`config.mk`:
```
export PLATFORM = asap7
export DESIGN_NAME = uart_tx_flat
export DESIGN_NICKNAME = d
export VERILOG_FILES = /design/src/rtl/uart_tx_if.sv /design/src/rtl/uart_tx.sv /design/src/flat_wrapper.sv
export SDC_FILE = /design/constraint.sdc
export NUM_CORES = 1
export LEC_CHECK = 0
export ABC_AREA = 1
export BUFFER_PORTS_ARGS = -buffer_cell BUFx2_ASAP7_75t_R
export CAP_MARGIN = 20
export CORE_MARGIN = 1
export CORE_UTILIZATION = 45
export CORNER = TC
export DETAILED_ROUTE_END_ITERATION = 6
export GPL_TIMING_DRIVEN = 0
export SETUP_SLACK_MARGIN = 10.0
export SLEW_MARGIN = 20
export SYNTH_ARGS = -nofsm -noshare
export SYNTH_HDL_FRONTEND = slang
export SYNTH_SLANG_ARGS = --single-unit
```
`constraint.sdc`:
```
# times in ps, capacitances in fF
create_clock -name clk_i -period 340 [get_ports clk_i]
set_input_delay 0 -clock clk_i [delete_from_list [all_inputs] [get_ports clk_i]]
set_output_delay 0 -clock clk_i [all_outputs]
set_load 10 [all_outputs]
```
`src/rtl/uart_tx_if.sv`:
```
// FIFO read-port bundle between a byte FIFO and the UART transmitter.
// The FIFO side is the master; the transmitter pops through the slave view.
interface uart_tx_if #(
    parameter int DATA_WIDTH = 8
);
    logic [DATA_WIDTH-1:0] fifo_data;
    logic                  fifo_empty;
    logic                  fifo_rd_en;

    modport master (
        output fifo_data,
        output fifo_empty,
        input  fifo_rd_en
    );

    modport slave (
        input  fifo_data,
        input  fifo_empty,
        output fifo_rd_en
    );
endinterface

```
`src/rtl/uart_tx.sv`:
```
// UART transmitter: 8N1-style frames (start, DATA_WIDTH bits LSB first,
// one stop bit, no parity) fed from a registered-output byte FIFO.
module uart_tx #(
    parameter int CLKS_PER_BIT = 104,
    parameter int DATA_WIDTH   = 8
) (
    input  logic      clk_i,
    input  logic      rst_i,
    input  logic      tx_en_i,
    uart_tx_if.slave  fifo,
    output logic      tx_o,
    output logic      busy_o
);

    localparam int CW = $clog2(CLKS_PER_BIT);
    localparam int IW = (DATA_WIDTH > 1) ? $clog2(DATA_WIDTH) : 1;

    localparam logic [CW-1:0] LP_CNT_MAX = CW'(CLKS_PER_BIT - 1);
    localparam logic [IW-1:0] LP_IDX_MAX = IW'(DATA_WIDTH - 1);

    typedef enum logic [2:0] {
        S_IDLE,
        S_LOAD,
        S_START,
        S_DATA,
        S_STOP
    } state_t;

    state_t                r_state;
    logic [CW-1:0]         r_cnt;
    logic [IW-1:0]         r_idx;
    logic [DATA_WIDTH-1:0] r_shift;
    logic                  r_tx;
    logic                  r_busy;
    logic                  r_rd_en;

    logic w_bit_end;
    logic w_go;

    assign w_bit_end = (r_cnt == LP_CNT_MAX);
    assign w_go      = tx_en_i & ~fifo.fifo_empty;

    assign tx_o            = r_tx;
    assign busy_o          = r_busy;
    assign fifo.fifo_rd_en = r_rd_en;

    // Frame sequencer; every output is a register updated on state or bit edges.
    always_ff @(posedge clk_i) begin
        if (rst_i) begin
            r_state <= S_IDLE;
            r_cnt   <= '0;
            r_idx   <= '0;
            r_shift <= '0;
            r_tx    <= 1'b1;
            r_busy  <= 1'b0;
            r_rd_en <= 1'b0;
        end else begin
            unique case (r_state)
                S_IDLE: begin
                    r_tx    <= 1'b1;
                    r_busy  <= 1'b0;
                    r_rd_en <= 1'b0;
                    r_cnt   <= '0;
                    r_idx   <= '0;
                    if (w_go) begin
                        // Pop is raised for the LOAD cycle only.
                        r_state <= S_LOAD;
                        r_busy  <= 1'b1;
                        r_rd_en <= 1'b1;
                    end
                end
                S_LOAD: begin
                    // FIFO read data is already valid here; later changes
                    // on the port cannot reach the frame.
                    r_shift <= fifo.fifo_data;
                    r_rd_en <= 1'b0;
                    r_tx    <= 1'b0;
                    r_cnt   <= '0;
                    r_state <= S_START;
                end
                S_START: begin
                    if (w_bit_end) begin
                        r_cnt   <= '0;
                        r_idx   <= '0;
                        r_tx    <= r_shift[0];
                        r_shift <= r_shift >> 1;
                        r_state <= S_DATA;
                    end else begin
                        r_cnt <= r_cnt + CW'(1);
                    end
                end
                S_DATA: begin
                    if (w_bit_end) begin
                        r_cnt <= '0;
                        if (r_idx == LP_IDX_MAX) begin
                            r_tx    <= 1'b1;
                            r_state <= S_STOP;
                        end else begin
                            r_idx   <= r_idx + IW'(1);
                            r_tx    <= r_shift[0];
                            r_shift <= r_shift >> 1;
                        end
                    end else begin
                        r_cnt <= r_cnt + CW'(1);
                    end
                end
                S_STOP: begin
                    if (w_bit_end) begin
                        r_cnt   <= '0;
                        r_busy  <= 1'b0;
                        r_state <= S_IDLE;
                    end else begin
                        r_cnt <= r_cnt + CW'(1);
                    end
                end
                default: begin
                    r_state <= S_IDLE;
                    r_cnt   <= '0;
                    r_tx    <= 1'b1;
                    r_busy  <= 1'b0;
                    r_rd_en <= 1'b0;
                end
            endcase
        end
    end

endmodule

```
`src/flat_wrapper.sv`:
```
// flat-port wrapper written by rule: the top's interface ports become plain ports
module uart_tx_flat 
#(
    parameter int CLKS_PER_BIT = 104,
    parameter int DATA_WIDTH   = 8
)
  (clk_i, rst_i, tx_en_i, tx_o, busy_o, fifo_fifo_data, fifo_fifo_empty, fifo_fifo_rd_en);
  uart_tx_if #(.DATA_WIDTH(DATA_WIDTH)) fifo_i ();
  input  logic clk_i;
  input  logic rst_i;
  input  logic tx_en_i;
  output logic tx_o;
  output logic busy_o;
  input wire logic [$bits(fifo_i.fifo_data)-1:0] fifo_fifo_data;
  input wire logic [$bits(fifo_i.fifo_empty)-1:0] fifo_fifo_empty;
  output wire logic [$bits(fifo_i.fifo_rd_en)-1:0] fifo_fifo_rd_en;
  assign fifo_i.fifo_data = fifo_fifo_data;
  assign fifo_i.fifo_empty = fifo_fifo_empty;
  assign fifo_fifo_rd_en = fifo_i.fifo_rd_en;
  uart_tx #(.CLKS_PER_BIT(CLKS_PER_BIT), .DATA_WIDTH(DATA_WIDTH)) u_core (.clk_i(clk_i), .rst_i(rst_i), .tx_en_i(tx_en_i), .fifo(fifo_i), .tx_o(tx_o), .busy_o(busy_o));
endmodule
```
==> run summary, run 1 <==
Crit Reg-Reg Startpoint -> u_core.r_state[1]$_SDFFE_PP0P_
Hold Path Depth -> 5
Boundary pin count -> 15
Post-DP Area -> 25.0 µm²
Max Root-Sink Buffers -> 2
Global-route wire length before repair -> 647 µm
Final instance area -> 26.5 µm²
Part of the power in combinational logic -> 55.8%
Reg power frac -> 33.4%
Pre-CTS WS -> 75.9 ps
Seq/Total Area, Yosys -> 30.9%
WS Path Type -> reg2reg
Post-CTS Setup Inserts -> 0
Core ar. -> 47.4 µm²
Leakage -> 0.0210 µW
DRC -> 0
Initial core utilization -> 47.8%
Net Sw Power -> 187 µW
Filler cells -> 252
Tightest Pin Transition -> 106 ps
IO buf count -> 13
Worst path cell trace -> INVx2, NAND2x2, OAI21x1, OAI21x1, NOR2x2, AND3x2
Clk pwr share -> 10.9%
First DRT Iteration DRCs -> 15
Hold violation total from the final report -> 0
Worst reg-to-reg setup slack -> 73 ps
Cell-internal power -> 191 µW
Crit path buf inv count -> 1
Status -> finished clean
Worst path max stage delay -> 84 ps
Hold path start -> tx_en_i
Worst-path maximum fanout -> 8
Total GRT Usage -> 6.32%
Largest net degree at the start of global routing -> 14
Synth Area per Inst -> 0.126 µm²
CP Launch Point -> u_core.r_state[1]$_SDFFE_PP0P_
Maximum VDD drop -> 3.49 mV
Max Clock Freq -> 3740 MHz
Most frequent cells in the layout -> BUFx2, INVx1, NAND2x1, DFFHQNx1, OAI21x1
Nets@finish -> 224
TritonCTS clock tree -> done
Worst Hold Class -> in2reg
Final setup TNS -> 0 ps
Final WL -> 375 µm
Post-Syn Nets -> 191
Vias in the first global route -> 1497
Most used cell, CP -> OAI21x1
Crit end category -> flop
Clk slew on worst S/H paths -> 42 ps
Detailed-route via count -> 1517
Clock latency on the worst-skew pair -> 51 ps
Die Width -> 9.09 µm
Die area -> 82.6 µm²
Mapped Cells -> 179
Vias/cell -> 5.81
Clk_skew -> 4.83 ps
Fin. max-slew vios -> 0
Max-cap viol count -> 0
Final setup vio count -> 0
Crit share post-route -> 78.6%
Final worst slack -> 72.8 ps
Mapped Area -> 22.6 µm²
Slew margin rel. -> 66.8%
CTS resizes -> 0
Worst Path Arrival -> 308 ps
Netlist cell types -> 24
Die height -> 9.09 µm
Crit path required time -> 381 ps
DR WL/cell -> 1.44 µm
Most common cell after layout, fill and taps aside -> BUFx2
HPWL Detailed -> 284 µm
Tmin final -> 267 ps
Post-layout power -> 378 µW
Share of cells above drive strength 1 -> 26.1%
Register bit count reported by yosys -> 24
FF-to-FF path depth -> 6
Final ANT Viol Nets -> 0
Row count -> 25
Sw Share -> 49.4%
Max stage delay cell, worst path -> DFFHQNx1
Worst Setup Start Kind -> flop
Crit path depth -> 6
Root buf cell -> BUFx2
CTS buffer count -> 3
Area growth, synth to finish -> 16.9%
Final Core Density -> 55.8%
Total congestion overflow -> 0
CTS sink count -> 24
RePlAce Congestion -> 0.495
H-tree depth -> 1
Pre-antenna DRT Iters -> 3
# hold bufs at CTS -> 15
Crit path max-delay family -> simple AND/OR/NAND/NOR gates
PD cells -> 14300 mW/mm²
Unrepaired setup endpoints after global routing -> false
Ant. Diodes -> 0
Ys Warns -> 1
==> cell type report <==
| type | instances | area (µm²) | area share (%) |
|---|---|---|---|
| Buffer | 6 | 0.642 | 2.42 |
| Clock buffer | 4 | 0.335 | 1.27 |
| Inverter | 32 | 1.46 | 5.51 |
| Multi-Input combinational cell | 117 | 13.5 | 51.1 |
| Sequential cell | 24 | 7.00 | 26.4 |
| Tap cell | 50 | 1.46 | 5.51 |
| Timing Repair Buffer | 28 | 2.04 | 7.71 |
==> worst register-to-register path: stages (launching register included) <==
cell and delay, ps:
DFFHQNx1 84, INVx2 27, NAND2x2 27, OAI21x1 23, OAI21x1 35, NOR2x2 28
AND3x2 34
==> synthesized netlist by cell type <==
cell / count / area share, %
OAI22x1: 3 / 1.9
AND2x2: 1 / 0.39
BUFx3: 1 / 0.39
AND4x1: 1 / 0.45
NOR2x1: 10 / 3.9
NOR3x1: 3 / 2.1
AND3x2: 4 / 1.8
OA21x2: 1 / 0.45
NOR2x2: 4 / 2.6
AO21x1: 3 / 1.2
BUFx4f: 1 / 0.52
OR3x1: 1 / 0.39
XNOR2x2: 1 / 0.71
NAND2x2: 2 / 1.3
BUFx6f: 2 / 1.3
AND3x1: 1 / 0.39
AOI21x1: 19 / 9.8
INVx2: 4 / 1.0
NAND2x1: 24 / 9.3
INVx1: 28 / 5.4
OAI21x1: 23 / 12
NAND3x1: 16 / 11
BUFx2: 2 / 0.64
DFFHQNx1: 24 / 31
==> final timing paths <==
check                                         to
max                   u_core.r_cnt[2]$_SDFF_PP0_
max reg2reg           u_core.r_cnt[2]$_SDFF_PP0_
min reg2reg           u_core.busy_o$_SDFFE_PP0P_
min          u_core.fifo.fifo_rd_en$_SDFFE_PP0N_
==> cell families after synthesis <==
kind of cell / after synthesis / share of synthesized area (%)
AO/OA/AOI/OAI: 49 / 25.2
XOR/XNOR: 1 / 0.709
buffers and inverters: 38 / 9.28
flip-flops: 24 / 30.9
AND/OR/NAND/NOR: 67 / 33.9
==> flip-flops by register name, indices dropped and copies added, names as in the netlist <==
signal	flops
u_core.r_shift	8
u_core.r_cnt	7
u_core.fifo.fifo_rd_en	1
u_core.r_state	3
u_core.r_idx	3
u_core.busy_o	1
u_core.tx_o	1
==> through the flow <==
| step | instances | hold slack, ps |
|---|---|---|
| 5_1_grt | 261 | 1.44 |
| 2_1_floorplan | 179 | 17.2 |
| 3_5_place_dp | 242 | 34.8 |
| 3_3_place_gp | 242 | 34.6 |
| 6_report | 261 | 3.05 |
| 4_1_cts | 261 | 2.28 |
==> power by group through the flow <==
stage          clock network (µW)  logic (µW)  registers [µW]
3_5_place_dp                    0         208             131
2_1_floorplan                   0         186             129
4_1_cts                      42.0         212             126
3_3_place_gp                    0         207             130
5_1_grt                      43.4         222             127
6_report                     41.0         211             126
==> per-layer routing <==
| metal | vias to the layer above | GRT usage (%) | wire length, µm |
|---|---|---|---|
| M2 | 827 | 13.2 | 150 |
| M3 | 37 | 13.5 | 197 |
| M5 | 0 | 2.16 | 11 |
| M4 | 12 | 1.55 | 16 |
| M6 | 0 | 0 | 0 |
| M7 | - | 0 | 0 |
| M1 | 641 | - | - |
Power figures use the tool's default switching activity.
==> run 2: changes to the inputs <==
==> constraint.sdc (replaced) <==
# times in ps, capacitances in fF
create_clock -name clk_i -period 280 [get_ports clk_i]
set_input_delay 0 -clock clk_i [delete_from_list [all_inputs] [get_ports clk_i]]
set_output_delay 0 -clock clk_i [all_outputs]
set_load 10 [all_outputs]
==> run summary, run 2 (synthesized netlist as in run 1, its figures left out) <==
Pre-antenna DRT Iters -> 3 (unchanged)
Hold EP -> u_core.fifo.fifo_rd_en$_SDFFE_PP0N_
Slew margin rel. -> 66.8% (about the same)
Detailed-route via count -> 1509 (-0.53%)
PD cells -> 17400 mW/mm² (+22%)
Max Clock Freq -> 3880 MHz (+3.7%)
DR WL/cell -> 1.43 µm (-0.38%)
Nets@finish -> 225 (+0.45%)
Filler cells -> 251 (-0.40%)
Die height -> 9.09 µm (unchanged)
Final setup vio count -> 0 (unchanged)
Clock latency on the worst-skew pair -> 51 ps (about the same)
Crit path required time -> 315 ps (-65 ps)
Largest net degree at the start of global routing -> 14 (unchanged)
Total congestion overflow -> 0 (unchanged)
WS Path Type -> reg2reg
Top reg by flops -> u_core.r_shift
Root buf cell -> BUFx2
Crit share post-route -> 92.0% (+13 points)
Max Root-Sink Buffers -> 2 (unchanged)
Die Width -> 9.09 µm (unchanged)
Crit end category -> flop
Final Core Density -> 56.1% (+0.22 points)
RePlAce Congestion -> 0.495 (unchanged)
Global-route wire length before repair -> 647 µm (unchanged)
Total GRT Usage -> 6.32% (unchanged)
Boundary pin count -> 15 (unchanged)
FF-to-FF path depth -> 7 (+1)
Unrepaired setup endpoints after global routing -> false
Ant. Diodes -> 0 (unchanged)
HPWL Detailed -> 284 µm (unchanged)
Final WL -> 375 µm (unchanged)
Max reg flops -> 8 (unchanged)
Status -> finished clean
Leakage -> 0.0213 µW (+1.1%)
Worst Setup Start Kind -> flop
Share of cells above drive strength 1 -> 26.9% (+0.82 points)
Crit Reg-Reg Startpoint -> u_core.r_state[1]$_SDFFE_PP0P_
Die area -> 82.6 µm² (unchanged)
Worst reg-to-reg setup slack -> 22 ps (-51 ps)
Worst Hold Class -> in2reg
CTS sink count -> 24 (unchanged)
Fin. max-slew vios -> 0 (unchanged)
CTS buffer count -> 3 (unchanged)
Vias in the first global route -> 1497 (unchanged)
Clk_skew -> 5.01 ps (+0.182 ps)
Core ar. -> 47.4 µm² (unchanged)
Post-DP Area -> 25.0 µm² (unchanged)
First DRT Iteration DRCs -> 15 (unchanged)
Maximum VDD drop -> 4.24 mV (+21%)
Final ANT Viol Nets -> 0 (unchanged)
DRC -> 0 (unchanged)
Tmin final -> 258 ps (-9.50 ps)
Vias/cell -> 5.76 (-0.91%)
Hold violation total from the final report -> 0 (unchanged)
Final instance area -> 26.6 µm² (+0.39%)
Area growth, synth to finish -> 17.4%
Reg2Reg Capture Point -> u_core.r_shift[2]$_SDFFE_PP0P_
Worst-path maximum fanout -> 8 (unchanged)
Final setup TNS -> 0 ps (unchanged)
Row count -> 25 (unchanged)
Hold Path Depth -> 5 (unchanged)
H-tree depth -> 1 (unchanged)
Most frequent cells in the layout -> BUFx2, INVx1, NAND2x1
Max-cap viol count -> 0 (unchanged)
IO buf count -> 13 (unchanged)
Tightest Pin Transition -> 106 ps (+0.0420 ps)
Initial core utilization -> 47.8% (unchanged)
Most common cell after layout, fill and taps aside -> BUFx2
Clk slew on worst S/H paths -> 42 ps (about the same)
Hold path start -> tx_en_i
Largest regs -> u_core.r_shift (8), u_core.r_cnt (7)
Worst Path Arrival -> 293 ps (-15 ps)
TritonCTS clock tree -> done
## run 2: changes by cell type in the layout (fill, tap and decap cells not counted), sizes merged
cell | before | now
BUF | 38 | 39
## run 2: layout make-up
class                           instances  area, µm²  share of cell area, %
Multi-Input combinational cell        117       13.5                   50.9
Sequential cell                        24       7.01                   26.4
Timing Repair Buffer                   29       2.13                   8.01
Inverter                               32       1.46                   5.49
Tap cell                               50       1.46                   5.49
Buffer                                  6      0.642                   2.41
Clock buffer                            4      0.335                   1.26
## run 2: how the worst max path moves through the flow
stage / startpoint / end / slack, ps
after CTS: u_core.r_state[1]$_SDFFE_PP0P_ / u_core.r_cnt[4]$_SDFF_PP0_ / 13
final: u_core.r_state[1]$_SDFFE_PP0P_ / u_core.r_shift[2]$_SDFFE_PP0P_ / 22
after floorplan: u_core.r_state[1]$_SDFFE_PP0P_ / u_core.r_cnt[1]$_SDFF_PP0_ / 35
after global placement: u_core.r_state[1]$_SDFFE_PP0P_ / u_core.r_cnt[5]$_SDFF_PP0_ / 18
after detailed placement: u_core.r_state[1]$_SDFFE_PP0P_ / u_core.r_cnt[2]$_SDFF_PP0_ / 16
after global routing: u_core.r_state[1]$_SDFFE_PP0P_ / u_core.r_shift[2]$_SDFFE_PP0P_ / 11
## run 2: per-layer routing
metal | wire length (µm) | up-vias | track usage (%)
M4 | 18 | 12 | 1.55
M7 | 0 | - | 0
M6 | 0 | 0 | 0
M3 | 196 | 38 | 13.5
M2 | 148 | 816 | 13.2
M1 | - | 643 | -
M5 | 11 | 0 | 2.16
## run 2: power breakdown
part	switching, µW	internal (µW)
clock	32.0	17.6
combinational	179	79.1
sequential	15.5	138
total	227	235
## run 2: repair_timing
action,CTS,global route
hold buffers,15,0
setup buffers,0,1
setup endpoints to repair,0,12
hold endpoints to repair,16,0
gates resized for setup,0,1
## run 2: critical path, stage by stage (launching register included)
cell and delay [ps]:
DFFHQNx2 85, INVx2 23, NAND2x2 25, INVx2 14, OAI21x1 27, INVx2 36
OAI21x1 17, AOI21x1 12
## run 2: per-stage QoR
step / worst slack [ps] / power (µW) / hold WS, ps / std cells
3_3_place_gp: 17.5 / 409 / 34.6 / 242
4_1_cts: 12.7 / 462 / 2.28 / 261
3_5_place_dp: 15.9 / 412 / 34.8 / 242
5_1_grt: 11.0 / 480 / 1.41 / 262
2_1_floorplan: 35.2 / 383 / 17.2 / 179
6_report: 22.3 / 462 / 3.45 / 262
==> run 3: changes to the inputs <==
--- a/config.mk
+++ b/config.mk
@@ -8,12 +8,14 @@
 export ABC_AREA = 1
 export BUFFER_PORTS_ARGS = -buffer_cell BUFx2_ASAP7_75t_R
 export CAP_MARGIN = 20
-export CORE_MARGIN = 1
+export CORE_MARGIN = 2
 export CORE_UTILIZATION = 45
 export CORNER = TC
 export DETAILED_ROUTE_END_ITERATION = 6
+export GPL_ROUTABILITY_DRIVEN = 0
 export GPL_TIMING_DRIVEN = 0
 export SETUP_SLACK_MARGIN = 10.0
+export SKIP_CTS_REPAIR_TIMING = 1
 export SLEW_MARGIN = 20
 export SYNTH_ARGS = -nofsm -noshare
 export SYNTH_HDL_FRONTEND = slang
==> run summary, run 3 (synthesized netlist as in run 1, its figures left out) <==
Status -> finished clean
Die area -> 123 µm² (+49%)
Total congestion overflow -> 0 (unchanged)
Most frequent cells in the layout -> BUFx2, INVx1, NAND2x1
Final setup TNS -> 0 ps (unchanged)
Boundary pin count -> 15 (unchanged)
Max Clock Freq -> 3910 MHz (+0.88%)
HPWL Detailed -> 296 µm (+4.4%)
Most common cell after layout, fill and taps aside -> BUFx2
Root buf cell -> BUFx2
Vias/cell -> 5.80 (+0.78%)
Crit end category -> flop
Final WL -> 378 µm (+0.80%)
Leakage -> 0.0214 µW (+0.75%)
PD cells -> 17200 mW/mm² (-0.88%)
Pre-antenna DRT Iters -> 4 (+1)
Maximum VDD drop -> 4.32 mV (+1.9%)
TritonCTS clock tree -> done
Hold WS -> 2.42 ps (-1.02 ps)
Ant. Diodes -> 0 (unchanged)
Final setup vio count -> 0 (unchanged)
Slew margin rel. -> 66.0% (-0.86 points)
Largest net degree at the start of global routing -> 13 (-1)
Worst path max stage delay -> 79 ps (-6 ps)
Clk_skew -> 4.69 ps (-0.327 ps)
CTS sink count -> 24 (unchanged)
First DRT Iteration DRCs -> 24 (+9)
H-tree depth -> 1 (unchanged)
Row count -> 25 (unchanged)
Area growth, synth to finish -> 17.2%
Detailed-route via count -> 1515 (+0.40%)
Total GRT Usage -> 3.93% (-2.4 points)
Max stage delay cell, worst path -> DFFHQNx2
DR WL/cell -> 1.45 µm (+1.2%)
Fin. max-slew vios -> 0 (unchanged)
Worst Path Arrival -> 303 ps (+10 ps)
Max reg flops -> 8 (unchanged)
Worst Setup Start Kind -> flop
Worst Hold Class -> in2reg
Placed Instances -> 242 (unchanged)
Top reg by flops -> u_core.r_shift
DRC -> 0 (unchanged)
Die height -> 11.1 µm (+22%)
Max Root-Sink Buffers -> 2 (unchanged)
Worst path cell trace -> BUFx6f, NAND2x1, NAND2x1, NOR2x1, NOR2x2, OAI21x1, AOI21x1
Final ANT Viol Nets -> 0 (unchanged)
Crit path required time -> 327 ps (+12 ps)
WS Path Type -> reg2reg
Largest regs -> u_core.r_shift (8), u_core.r_cnt (7)
Core ar. -> 47.4 µm² (unchanged)
Global-route wire length before repair -> 638 µm (-1.4%)
Nets@finish -> 225 (unchanged)
Initial core utilization -> 47.8% (unchanged)
Clk slew on worst S/H paths -> 41 ps (about the same)
Clock latency on the worst-skew pair -> 49 ps (about the same)
IO buf count -> 13 (unchanged)
Die Width -> 11.1 µm (+22%)
Tmin final -> 255 ps (-2.25 ps)
Crit share post-route -> 91.2% (-0.80 points)
Share of cells above drive strength 1 -> 26.5% (-0.35 points)
Hold violation total from the final report -> 0 (unchanged)
Max-cap viol count -> 0 (unchanged)
Post-Layout Cell Count -> 261 (-0.38%)
Tightest Pin Transition -> 109 ps (+2.75 ps)
Worst-path maximum fanout -> 8 (unchanged)
Vias in the first global route -> 1429 (-4.5%)
Unrepaired setup endpoints after global routing -> false
Most used cell, CP -> NAND2x1
CTS buffer count -> 3 (unchanged)
run 3: layout make-up:
| cell class | instances | area [µm²] |
|---|---|---|
| well taps | 50 | 1.46 |
| clock buffers | 3 | 0.219 |
| flip-flops and latches | 24 | 7.01 |
| repair buffers | 29 | 2.20 |
| fillers | 270 | 20.9 |
| multi-input cells | 117 | 13.5 |
| inverters | 32 | 1.46 |
| plain buffers | 6 | 0.642 |
run 3: through the flow:
stage	util, %	setup slack [ps]	area [µm²]	total power, µW
after floorplan	-	35.2	22.6	383
after global placement	52.8	17.5	25.0	409
after CTS	53.3	11.5	25.3	451
after detailed placement	52.8	15.4	25.0	412
after global routing	56.0	14.3	26.5	477
final	56.0	24.5	26.5	457
run 3: final timing paths:
| kind | cells after the start | endpoint | slack [ps] | from |
|---|---|---|---|---|
| setup / recovery | 7 | u_core.r_shift[3]$_SDFFE_PP0P_ | 25 | u_core.r_state[1]$_SDFFE_PP0P_ |
| hold / removal | 4 | u_core.r_cnt[5]$_SDFF_PP0_ | 2 | rst_i |
| setup reg to reg | 7 | u_core.r_shift[3]$_SDFFE_PP0P_ | 25 | u_core.r_state[1]$_SDFFE_PP0P_ |
| hold reg to reg | 3 | u_core.busy_o$_SDFFE_PP0P_ | 63 | u_core.busy_o$_SDFFE_PP0P_ |
run 3: power by group:
part | internal, µW | switching (µW) | leakage [µW]
Combinational | 82.0 | 181 | 0.0159
Clock | 11.3 | 30.2 | 0.000205
Sequential | 138 | 14.4 | 0.00535
Total | 231 | 225 | 0.0214
run 3: critical path, delay by kind of cell (launching register included):
kind	cells	cell delay (ps)
buffers and inverters	1	26
flip-flops	1	79
AO/OA/AOI/OAI	2	38
AND/OR/NAND/NOR	4	108
run 3: per-layer routing:
metal	GRT usage (%)	vias up	wire (µm)
M7	0	-	0
M6	0	0	0
M5	1.51	0	9
M4	1.24	10	22
M3	7.55	57	187
M2	8.75	806	159
M1	-	642	-
